--- config.mk ---
export PLATFORM = asap7
export DESIGN_NAME = seq_divider
export DESIGN_NICKNAME = d
export VERILOG_FILES = /design/src/rtl/seq_divider_pkg.sv /design/src/rtl/seq_divider_addsub_n.sv /design/src/rtl/seq_divider.sv
export SDC_FILE = /design/constraint.sdc
export NUM_CORES = 1
export LEC_CHECK = 0
export BUFFER_PORTS_ARGS = -buffer_cell BUFx2_ASAP7_75t_R
export CAP_MARGIN = 10
export CORE_ASPECT_RATIO = 1.1
export CORE_UTILIZATION = 35
export CORNER = TC
export DETAILED_ROUTE_END_ITERATION = 12
export PLACE_DENSITY = 0.57
export SYNTH_ARGS = -nofsm -noshare
export SYNTH_HDL_FRONTEND = slang
export SYNTH_SLANG_ARGS = --single-unit
--- constraint.sdc ---
# times in ps, capacitances in fF
create_clock -name clk -period 390 [get_ports clk]
set_clock_uncertainty 20 [all_clocks]
set_input_delay 58.5 -clock clk [delete_from_list [all_inputs] [get_ports clk]]
set_output_delay 58.5 -clock clk [all_outputs]
set_load 3 [all_outputs]
--- src/rtl/seq_divider_pkg.sv ---
// Shared encodings for the sequential divider and its add/sub datapath.
package seq_divider_pkg;

    typedef enum logic [1:0] {
        ST_IDLE = 2'd0,
        ST_RUN  = 2'd1,
        ST_DONE = 2'd2
    } state_t;

    localparam logic OP_ADD = 1'b0;
    localparam logic OP_SUB = 1'b1;

endpackage

--- src/rtl/seq_divider_addsub_n.sv ---
// Parameterized ripple adder/subtractor: b is XORed with op and op feeds the carry-in.
module addsub_n #(
    parameter int WIDTH = 5
) (
    input  logic [WIDTH-1:0] a,
    input  logic [WIDTH-1:0] b,
    input  logic             op,
    output logic [WIDTH-1:0] s,
    output logic             cout,
    output logic             v
);

    logic [WIDTH-1:0] bx;
    logic [WIDTH:0]   c;

    assign bx = b ^ {WIDTH{op}};

    always_comb begin
        s    = '0;
        c    = '0;
        c[0] = op;
        for (int unsigned i = 0; i < WIDTH; i++) begin
            s[i]   = a[i] ^ bx[i] ^ c[i];
            c[i+1] = (a[i] & bx[i]) | (c[i] & (a[i] ^ bx[i]));
        end
    end

    assign cout = c[WIDTH];
    assign v    = c[WIDTH] ^ c[WIDTH-1];

endmodule

--- src/rtl/seq_divider.sv ---
// Multi-cycle unsigned restoring divider with a start/done handshake.
// One quotient bit is produced per clock via a trial subtraction.
module seq_divider
    import seq_divider_pkg::*;
#(
    parameter int WIDTH = 4
) (
    input  logic             clk,
    input  logic             rst_n,
    input  logic             start,
    input  logic [WIDTH-1:0] dividend,
    input  logic [WIDTH-1:0] divisor,
    output logic             busy,
    output logic             done,
    output logic [WIDTH-1:0] quotient,
    output logic [WIDTH-1:0] remainder,
    output logic             div_by_zero
);

    localparam int CW = $clog2(WIDTH + 1);

    state_t           state, state_nxt;
    logic [WIDTH:0]   p, p_shift, trial, p_step;
    logic [WIDTH-1:0] q, q_step, dvsr;
    logic [CW-1:0]    cnt;
    logic             trial_cout;
    logic             addsub_v_unused;
    logic             accept;
    logic             last_step;

    assign p_shift = {p[WIDTH-1:0], q[WIDTH-1]};

    addsub_n #(.WIDTH(WIDTH + 1)) u_addsub (
        .a    (p_shift),
        .b    ({1'b0, dvsr}),
        .op   (OP_SUB),
        .s    (trial),
        .cout (trial_cout),
        .v    (addsub_v_unused)
    );

    // Carry-out high means the trial subtraction did not borrow.
    assign p_step    = trial_cout ? trial : p_shift;
    assign q_step    = {q[WIDTH-2:0], trial_cout};
    assign last_step = (cnt == CW'(1));

    always_comb begin
        state_nxt = state;
        accept    = 1'b0;
        case (state)
            ST_IDLE, ST_DONE: begin
                if (start) begin
                    accept    = 1'b1;
                    state_nxt = (divisor == '0) ? ST_DONE : ST_RUN;
                end else begin
                    state_nxt = ST_IDLE;
                end
            end
            ST_RUN: begin
                if (last_step) state_nxt = ST_DONE;
            end
            default: state_nxt = ST_IDLE;
        endcase
    end

    always_ff @(posedge clk or negedge rst_n) begin
        if (!rst_n) state <= ST_IDLE;
        else        state <= state_nxt;
    end

    // The final step's result is captured straight from the step logic.
    always_ff @(posedge clk or negedge rst_n) begin
        if (!rst_n) begin
            p           <= '0;
            q           <= '0;
            dvsr        <= '0;
            cnt         <= '0;
            quotient    <= '0;
            remainder   <= '0;
            div_by_zero <= 1'b0;
        end else if (accept) begin
            p           <= '0;
            q           <= dividend;
            dvsr        <= divisor;
            cnt         <= CW'(WIDTH);
            div_by_zero <= 1'b0;
            if (divisor == '0) begin
                quotient    <= '1;
                remainder   <= dividend;
                div_by_zero <= 1'b1;
            end
        end else if (state == ST_RUN) begin
            p   <= p_step;
            q   <= q_step;
            cnt <= cnt - CW'(1);
            if (last_step) begin
                quotient  <= q_step;
                remainder <= p_step[WIDTH-1:0];
            end
        end
    end

    assign busy = (state == ST_RUN);
    assign done = (state == ST_DONE);

endmodule

==> impl_metrics.py, run 1 <==
metrics = {
    "layout": {
        "stdcell_count": 237,
        "drive_above_1_share_pct": 27.6,
        "fillers": 298,
        "area_growth_pct": 22.4,
        "antenna_cells": 0,
        "num-nets-final": 195,
        "layout_common_cells": "26 x INVx1, 26 x DFFASRHQNx1, 26 x TIEHIx1, 25 x BUFx2, 18 x AO21x1",
    },
    "worst_hold_path": {
        "hold_path_class": "in2async",
    },
    "timing": {
        "hold_ws_ps": 11.0,
        "setup_viol": 0,
        "rsz0062_at_grt": "no",
        "drv_slew": 0,
        "worst_pin_slew_ps": 114,
        "setup-tns-final_ps": 0,
        "period_needed_ps": 342,
        "hold_viol": 0,
        "relSlewSlack_pct": 64.5,
        "fmaxAchievable_ghz": 2.92,
        "period_share_pct": 87.7,
    },
    "synthesis": {
        "synth.largest_area_cell": "DFFASRHQNx1",
        "ys_warn_count": 1,
        "avgSynthCellArea_um2": 0.145,
        "synth_cell_types": 27,
        "synth_comb_area_leader": "compound AO/OA/AOI/OAI gates",
        "yosys.area_share.simple_pct": 17.0,
        "synthTopCellsByArea": "DFFASRHQNx1 51%, AO21x1 8.1%, INVx1 5.9%, AND3x1 4.1%, AND2x2 3.6%",
        "synth_fa_ha_area_share_pct": 2.79,
        "netlist_area_um2": 19.3,
        "synthCells": 133,
        "synth_compound_area_share_pct": 18.7,
        "synth_top_cell_area_share_pct": 51.0,
        "synth_xor_area_share_pct": 2.49,
        "ys_ff_latch": 26,
        "synth_seq_area_share_pct": 51.0,
    },
    "clocking": {
        "cts_setup_buffers": 0,
        "cts_tree": "done",
        "clk_pin_slew_ps": 46,
        "cts.repair.resized": 0,
        "cts_buffer_depth": 2,
        "cts-root-buf": "BUFx2",
        "clk_latency_ps": 51,
        "holdBufCountCts": 1,
        "clkSinkCount": 26,
        "numCtsBuffers": 3,
        "h-tree-depth": 1,
    },
    "setup_path": {
        "crit_family": "flip-flops",
        "critPathCaptureType": "output port",
        "slowest_delay_ps": 104,
        "arrival_ps": 263,
        "critical_path.startpoint_type": "register",
        "critPathBufInv": 2,
        "path_class": "reg2out",
        "worstPathCellList": "INVx1 > AND2x4 > BUFx2",
        "slowest_stage": "DFFASRHQNx1",
        "crit_required_ps": 312,
        "crit_path_max_fanout": 11,
    },
    "global_route": {
        "grt_max_degree": 27,
        "grt_usage_pct": 5.36,
        "grt.overflow.total": 0,
        "grt_pass1_vias": 1324,
        "grt_pass1_wl_um": 601,
    },
    "floorplan": {
        "die_h_um": 9.80,
        "dieArea_um2": 89.0,
        "rows": 28,
        "fp.dieW_um": 9.09,
        "coreArea_um2": 53.1,
        "start_util_pct": 36.4,
        "pin_count": 22,
    },
    "placed_design": {
        "dp.cells": 232,
        "dp_hpwl_um": 281,
        "gp_congestion": 0.492,
        "portBuffers": 21,
    },
    "power_and_ir_drop": {
        "power_density_nw_per_um2": 18000,
        "p_total_w": 0.000427,
        "p_leak_nw": 14.0,
        "irDropWorstVdd_uv": 2580,
    },
    "route": {
        "m3WireLength_um": 177,
        "postRouteAntennaNets": 0,
        "drtPass1Iterations": 3,
        "dr_total_vias": 1310,
        "via_per_inst": 5.53,
        "drt_iter0_drc": 34,
        "routed_wl_um": 359,
        "drc": 0,
        "wl_m2_um": 135,
        "routed-wl-m4_um": 27,
        "routedWlPerCell_um": 1.51,
    },
    "job": {
        "cap_viol_max_count": 0,
    },
    "outcome": {
        "status": "completed",
    },
}
==> flip-flops by register name, indices dropped and copies added, names as in the netlist <==
name	flops
cnt	3
div_by_zero	1
dvsr	4
p	4
q	4
quotient	4
remainder	4
state	2
==> final timing paths <==
path / cells past startpoint / start / end / slack [ps]
max: 3 / state[0] / busy / 48
min in group clk: 3 / divisor[2] / dvsr[2] / 13
min: 2 / rst_n / quotient[3] / 11
max in group asynchronous: 2 / rst_n / p[1] / 309
max reg2reg: 10 / dvsr[0] / remainder[0] / 49
min reg2reg: 1 / cnt[0] / cnt[0] / 39
==> cell usage after synthesis <==
| cell | n |
|---|---|
| DFFASRHQNx1 | 26 |
| OR4x1 | 1 |
| XNOR2x2 | 1 |
| OAI21x1 | 1 |
| AND2x2 | 8 |
| OA22x2 | 2 |
| OA21x2 | 6 |
| AO32x1 | 4 |
| INVx4 | 1 |
| MAJx2 | 1 |
| BUFx6f | 1 |
| AO21x1 | 18 |
| NAND2x2 | 1 |
| AND2x4 | 1 |
| AOI21x1 | 1 |
| OR3x1 | 5 |
| AO221x1 | 3 |
| FAx1 | 2 |
| AND4x1 | 2 |
| NOR2x2 | 1 |
| NOR2x1 | 5 |
| TIEHIx1 | 1 |
| XOR2x2 | 2 |
| NAND2x1 | 2 |
| BUFx2 | 2 |
| AND3x1 | 9 |
| INVx1 | 26 |
==> worst reg2reg max path, delay by kind of cell, from the launching register on <==
family                     cells  stage delay, ps
AOI/OAI and AO/OA              2              49
xor gates and xnor gates       1              30
adders and majority gates      3              88
buffers and inverters          3              48
DFF                            1              67
and+or+nand+nor                1              24
==> where the power goes <==
group          internal [W]  switching [W]  total (W)
Combinational      0.000117       0.000120   0.000237
Clock            0.00000914      0.0000243  0.0000335
Sequential         0.000130      0.0000260   0.000156
==> layout make-up <==
| class | instances | area (um2) | share of cell area [%] |
|---|---|---|---|
| clock buffer | 3 | 0.219 | 0.924 |
| clock inverter | 1 | 0.0729 | 0.308 |
| inverter | 27 | 1.22 | 5.18 |
| multi-input combinational | 76 | 7.92 | 33.5 |
| sequential | 26 | 9.86 | 41.7 |
| tap | 56 | 1.63 | 6.90 |
| tie | 26 | 1.14 | 4.81 |
| timing repair buffer | 22 | 1.60 | 6.78 |
==> metal layers <==
metal | share of wire (%) | global-route usage (%) | vias up
M4 | 7.5 | 1.54 | 19
M6 | 0 | 0 | 0
M7 | 0 | 0 | -
M2 | 38 | 12.0 | 721
M3 | 49 | 10.4 | 65
M1 | - | - | 505
M5 | 5.0 | 2.41 | 0
==> per-stage QoR <==
step / util [%] / setup WS [ps] / area, um2
floorplan: - / 67.8 / 20.4
global placement: 43.9 / 61.5 / 23.3
detailed placement: 43.9 / 55.3 / 23.3
CTS: 44.6 / 47.5 / 23.7
global route: 44.6 / 39.1 / 23.7
finish: 44.6 / 48.1 / 23.7
==> cells by family after synthesis <==
family	count (synthesis)
compound gates	35
xor+xnor	3
fa+ha+maj	3
buf+inv	30
flops	26
other cells	1
simple gates	35
Power figures use the tool's default switching activity.
==> run 2: changes to the inputs <==
--- a/config.mk
+++ b/config.mk
@@ -5,13 +5,14 @@
 export SDC_FILE = /design/constraint.sdc
 export NUM_CORES = 1
 export LEC_CHECK = 0
-export BUFFER_PORTS_ARGS = -buffer_cell BUFx2_ASAP7_75t_R
+export BUFFER_PORTS_ARGS = -buffer_cell BUFx4_ASAP7_75t_R
 export CAP_MARGIN = 10
 export CORE_ASPECT_RATIO = 1.1
 export CORE_UTILIZATION = 35
 export CORNER = TC
 export DETAILED_ROUTE_END_ITERATION = 12
 export PLACE_DENSITY = 0.57
+export RECOVER_POWER = 25
 export SYNTH_ARGS = -nofsm -noshare
 export SYNTH_HDL_FRONTEND = slang
 export SYNTH_SLANG_ARGS = --single-unit
==> impl_metrics.py, run 2 (synthesis results as in run 1) <==
metrics = {
    "outcome": {
        "status": "completed",
    },
    "timing": {
        "rsz0062_at_grt": "no",
        "worst_pin_slew_ps": 114,
        "setup-tns-final_ps": 0,
        "relSlewSlack_pct": 64.2,
        "period_share_pct": 87.9,
        "setup_viol": 0,
        "hold_viol": 0,
        "worst_slack_ps": 47.3,
        "fmaxAchievable_ghz": 2.92,
        "hold_ws_ps": 12.4,
        "period_needed_ps": 343,
        "drv_slew": 0,
    },
    "clocking": {
        "cts_tree": "done",
        "cts_buffer_depth": 2,
        "clk_latency_ps": 51,
        "clk_pin_slew_ps": 44,
        "holdBufCountCts": 1,
        "cts-root-buf": "BUFx2",
        "numCtsBuffers": 3,
        "clkSinkCount": 26,
        "cts.repair.resized": 0,
        "cts_setup_buffers": 0,
        "h-tree-depth": 1,
    },
    "setup_path": {
        "crit_family": "flip-flops",
        "path_class": "reg2out",
        "slowest_stage": "DFFASRHQNx1",
        "worstPathCellList": "INVx1 > AND2x4 > BUFx4",
        "crit_required_ps": 312,
        "crit_path_max_fanout": 11,
        "slowest_delay_ps": 103,
        "critical_path.startpoint_type": "register",
        "critPathBufInv": 2,
        "arrival_ps": 264,
        "critPathCaptureType": "output port",
    },
    "floorplan": {
        "coreArea_um2": 53.1,
        "fp.dieW_um": 9.09,
        "die_h_um": 9.80,
        "pin_count": 22,
        "start_util_pct": 36.4,
        "rows": 28,
        "dieArea_um2": 89.0,
    },
    "worst_hold_path": {
        "hold_path_class": "in2async",
    },
    "layout": {
        "antenna_cells": 0,
        "layout_common_cells": "26 x INVx1, 26 x DFFASRHQNx1, 26 x TIEHIx1, 20 x BUFx4, 18 x AO21x1",
        "fillers": 288,
        "stdcell_count": 237,
        "area_growth_pct": 25.9,
        "drive_above_1_share_pct": 27.6,
        "final_util_pct": 45.9,
        "num-nets-final": 195,
    },
    "global_route": {
        "grt_pass1_vias": 1264,
        "grt_pass1_wl_um": 596,
        "grt_usage_pct": 5.35,
        "m3_usage_pct": 9.80,
        "grt_max_degree": 27,
        "grt.overflow.total": 0,
        "grtUsagem2_pct": 12.4,
        "grtUsagem4_pct": 1.73,
        "busiest_layer": "M2",
    },
    "placed_design": {
        "portBuffers": 21,
        "post-place-ws_ps": 57.0,
        "gp_congestion": 0.490,
        "dp_hpwl_um": 274,
        "dp.cells": 232,
    },
    "route": {
        "postRouteAntennaNets": 0,
        "routed_wl_um": 359,
        "dr_total_vias": 1339,
        "drt_iter0_drc": 60,
        "via_per_inst": 5.65,
        "drc": 0,
        "drtPass1Iterations": 2,
        "routedWlPerCell_um": 1.51,
    },
    "job": {
        "cap_viol_max_count": 0,
    },
    "power_and_ir_drop": {
        "p_leak_nw": 15.3,
        "irDropWorstVdd_uv": 3240,
        "power_density_nw_per_um2": 18200,
    },
}
==> run 2: cell count changes in the layout (fill, tap and decap cells not counted), sizes merged <==
cell,change
BUF,+1
INV,-1
==> run 2: power breakdown <==
group | internal (W) | switching, W
sequential | 0.000130 | 0.0000258
combinational | 0.000127 | 0.000120
clock | 0.0000166 | 0.0000235
total | 0.000274 | 0.000169
==> run 2: area by class of cell <==
class                      count  area [um2]  share of cell area, %
inverter                      27        1.22                   5.03
timing repair buffer          22        2.19                   8.98
multi-input combinational     76        7.92                   32.5
sequential                    26        9.86                   40.5
clock buffer                   4       0.394                   1.62
tie                           26        1.14                   4.67
tap                           56        1.63                   6.71
==> run 2: per-layer routing <==
metal  wire (um)  share of wire, %  vias up
M7             0                 0        -
M6             0                 0        0
M5            20               5.6        0
M4            31               8.6       22
M3           171                48       70
M2           136                38      742
M1             -                 -      505
==> run 2: metrics by stage <==
step	total power [W]	cell area [um2]
finish	0.000443	24.3
floorplan	0.000361	20.4
global route	0.000462	24.3
detailed placement	0.000408	23.9
global placement	0.000405	23.9
CTS	0.000446	24.4
==> run 2: final timing paths <==
path / from / endpoint / slack (ps) / cells past startpoint
worst max-delay path: state[0] / busy / 47 / 3
worst min-delay path: rst_n / quotient[3] / 12 / 2
worst max register to register: dvsr[0] / remainder[0] / 53 / 10
worst min register to register: cnt[0] / cnt[0] / 39 / 1
max in group asynchronous: rst_n / p[1] / 308 / 2
min in group clk: divisor[2] / dvsr[2] / 20 / 3
==> run 3: changes to the inputs <==
--- a/config.mk
+++ b/config.mk
@@ -5,13 +5,14 @@
 export SDC_FILE = /design/constraint.sdc
 export NUM_CORES = 1
 export LEC_CHECK = 0
+export ABC_CLOCK_PERIOD_IN_PS = 277
 export BUFFER_PORTS_ARGS = -buffer_cell BUFx4_ASAP7_75t_R
 export CAP_MARGIN = 10
 export CORE_ASPECT_RATIO = 1.1
-export CORE_UTILIZATION = 35
+export CORE_UTILIZATION = 47
 export CORNER = TC
 export DETAILED_ROUTE_END_ITERATION = 12
-export PLACE_DENSITY = 0.57
+export PLACE_DENSITY = 0.74
 export RECOVER_POWER = 25
 export SYNTH_ARGS = -nofsm -noshare
 export SYNTH_HDL_FRONTEND = slang
==> constraint.sdc (replaced) <==
# times in ps, capacitances in fF
create_clock -name clk -period 277 [get_ports clk]
set_clock_uncertainty 20 [all_clocks]
set_input_delay 41.55 -clock clk [delete_from_list [all_inputs] [get_ports clk]]
set_output_delay 41.55 -clock clk [all_outputs]
set_load 3 [all_outputs]
==> impl_metrics.py, run 3 (synthesis results as in run 1) <==
metrics = {
    "power_and_ir_drop": {
        "pwr-share-comb_pct": 59.1,
        "power_frac_seq_pct": 32.4,
        "switching_share_pct": 37.7,
        "p_total_w": 0.000661,
        "intPower_w": 0.000412,
        "p_clk_share_pct": 8.5,
        "power_density_nw_per_um2": 26100,
        "irDropWorstVdd_uv": 4900,
        "p_leak_nw": 16.9,
        "netSwitchingPower_w": 0.000249,
    },
    "global_route": {
        "grt_usage_pct": 6.76,
        "grt_pass1_wl_um": 614,
        "grt_max_degree": 27,
        "grt_pass1_vias": 1365,
        "grt.overflow.total": 0,
    },
    "setup_path": {
        "slowest_stage": "DFFASRHQNx1",
        "crit-reg2reg-launch": "dvsr[0]",
        "reg2regPathDepth": 10,
        "critPathCaptureType": "register",
        "cp_common_cell": "INVx1",
        "slowest_delay_ps": 66,
        "crit_required_ps": 291,
        "worstPathCellList": "INVx1 > AND2x2 > FAx1 > INVx1 > FAx1 > INVx1 > MAJx2 > AO21x1 > XNOR2x2 > AO32x1",
        "path_class": "reg2reg",
        "cp-startpoint": "dvsr[0]",
        "critical_path.startpoint_type": "register",
        "crit_path_max_fanout": 4,
        "arrival_ps": 352,
    },
    "layout": {
        "final_cell_area_um2": 25.3,
        "num-nets-final": 208,
        "area_growth_pct": 30.8,
        "fillers": 215,
        "layout_common_cells": "26 x INVx1, 26 x DFFASRHQNx1, 26 x TIEHIx1, 19 x BUFx4, 18 x AO21x1",
        "antenna_cells": 0,
        "drive_above_1_share_pct": 32.5,
        "final_util_pct": 64.5,
    },
    "timing": {
        "fmaxAchievable_ghz": 2.97,
        "relSlewSlack_pct": 63.3,
        "period_share_pct": 122,
        "period_needed_ps": 337,
        "setup_viol": 10,
        "rsz0062_at_grt": "yes",
        "hold_ws_ps": 3.73,
        "worst_pin_slew_ps": 118,
        "drv_slew": 0,
        "hold_viol": 0,
        "worst_slack_ps": -60.1,
    },
    "clocking": {
        "clkSinkCount": 26,
        "clk_latency_ps": 51,
        "cts_buffer_depth": 2,
        "h-tree-depth": 1,
        "cts-root-buf": "BUFx2",
        "cts_tree": "done",
        "numCtsBuffers": 3,
        "clk_pin_slew_ps": 42,
    },
    "floorplan": {
        "pin_count": 22,
        "fp.dieW_um": 8.12,
        "coreArea_um2": 39.2,
        "rows": 24,
        "dieArea_um2": 70.8,
        "start_util_pct": 49.3,
        "die_h_um": 8.73,
    },
    "outcome": {
        "violations": "negative setup slack",
        "status": "complete, but fails checks",
    },
    "route": {
        "drtPass1Iterations": 3,
        "routedWlPerCell_um": 1.52,
        "wl_m2_um": 131,
        "routed-wl-m4_um": 25,
        "dr_total_vias": 1405,
        "m3WireLength_um": 196,
        "drt_iter0_drc": 20,
        "routed_wl_um": 368,
        "routed.top_layer": "M5",
        "drc": 0,
        "via_per_inst": 5.81,
        "postRouteAntennaNets": 0,
    },
    "placed_design": {
        "post-place-ws_ps": -56.7,
        "portBuffers": 21,
        "dp_hpwl_um": 293,
        "dpl_cell_area_um2": 24.5,
        "gp_congestion": 0.493,
    },
    "worst_hold_path": {
        "min_from": "divisor[3]",
        "hold_path_class": "in2reg",
        "hold_path_depth": 3,
    },
    "job": {
        "cap_viol_max_count": 0,
    },
}
[run 3: cell types whose count changed in the layout (fill, tap and decap cells not counted), sizes merged]
cell and delta:
BUF +13
[run 3: final timing paths]
check | endpoint | slack [ps]
worst max-delay path | p[0] | -60
worst min-delay path | dvsr[3] | 4
worst max register to register | p[0] | -60
worst min register to register | cnt[0] | 40
max in group asynchronous | dvsr[2] | 189
min in group asynchronous | q[2] | 15
[run 3: layout make-up]
class / count / area, um2 / share of cell area (%)
sequential: 26 / 9.86 / 39.0
tie: 26 / 1.14 / 4.50
timing repair buffer: 35 / 3.37 / 13.3
inverter: 27 / 1.22 / 4.84
tap: 48 / 1.40 / 5.53
clock buffer: 4 / 0.394 / 1.56
multi-input combinational: 76 / 7.92 / 31.3
[run 3: metal layers]
metal | global-route usage, % | up-vias
M1 | - | 531
M2 | 13.8 | 792
M3 | 14.6 | 68
M4 | 1.74 | 14
M5 | 2.74 | 0
M6 | 0 | 0
M7 | 0 | -
[run 3: power groups by stage]
stage               registers [W]  clock network, W  logic, W
floorplan                0.000215                 0  0.000294
global placement         0.000218                 0  0.000372
detailed placement       0.000219                 0  0.000379
CTS                      0.000215         0.0000568  0.000388
global route             0.000217         0.0000591  0.000408
finish                   0.000214         0.0000564  0.000391
[run 3: repair_timing]
item,4_1_cts,5_1_grt
hold buffers,2,0
resized for setup,0,2
setup buffers,2,1
endpoints found under the setup margin,11,12
pin swaps,4,1
hold endpoints to repair,26,0
[run 3: metrics by stage]
stage	setup TNS (ps)	cells
finish	-512	242
global route	-600	242
CTS	-510	241
detailed placement	-473	233
global placement	-388	233
floorplan	-301	158
[run 3: critical path, delay by kind of cell, from the launching register on]
| kind | cells | cell delay, ps |
|---|---|---|
| AND/OR/NAND/NOR | 1 | 24 |
| buffers and inverters | 3 | 47 |
| adder cells (fa/ha/maj) | 3 | 87 |
| AO/OA/AOI/OAI | 2 | 48 |
| XOR/XNOR | 1 | 29 |
| flip-flops | 1 | 66 |
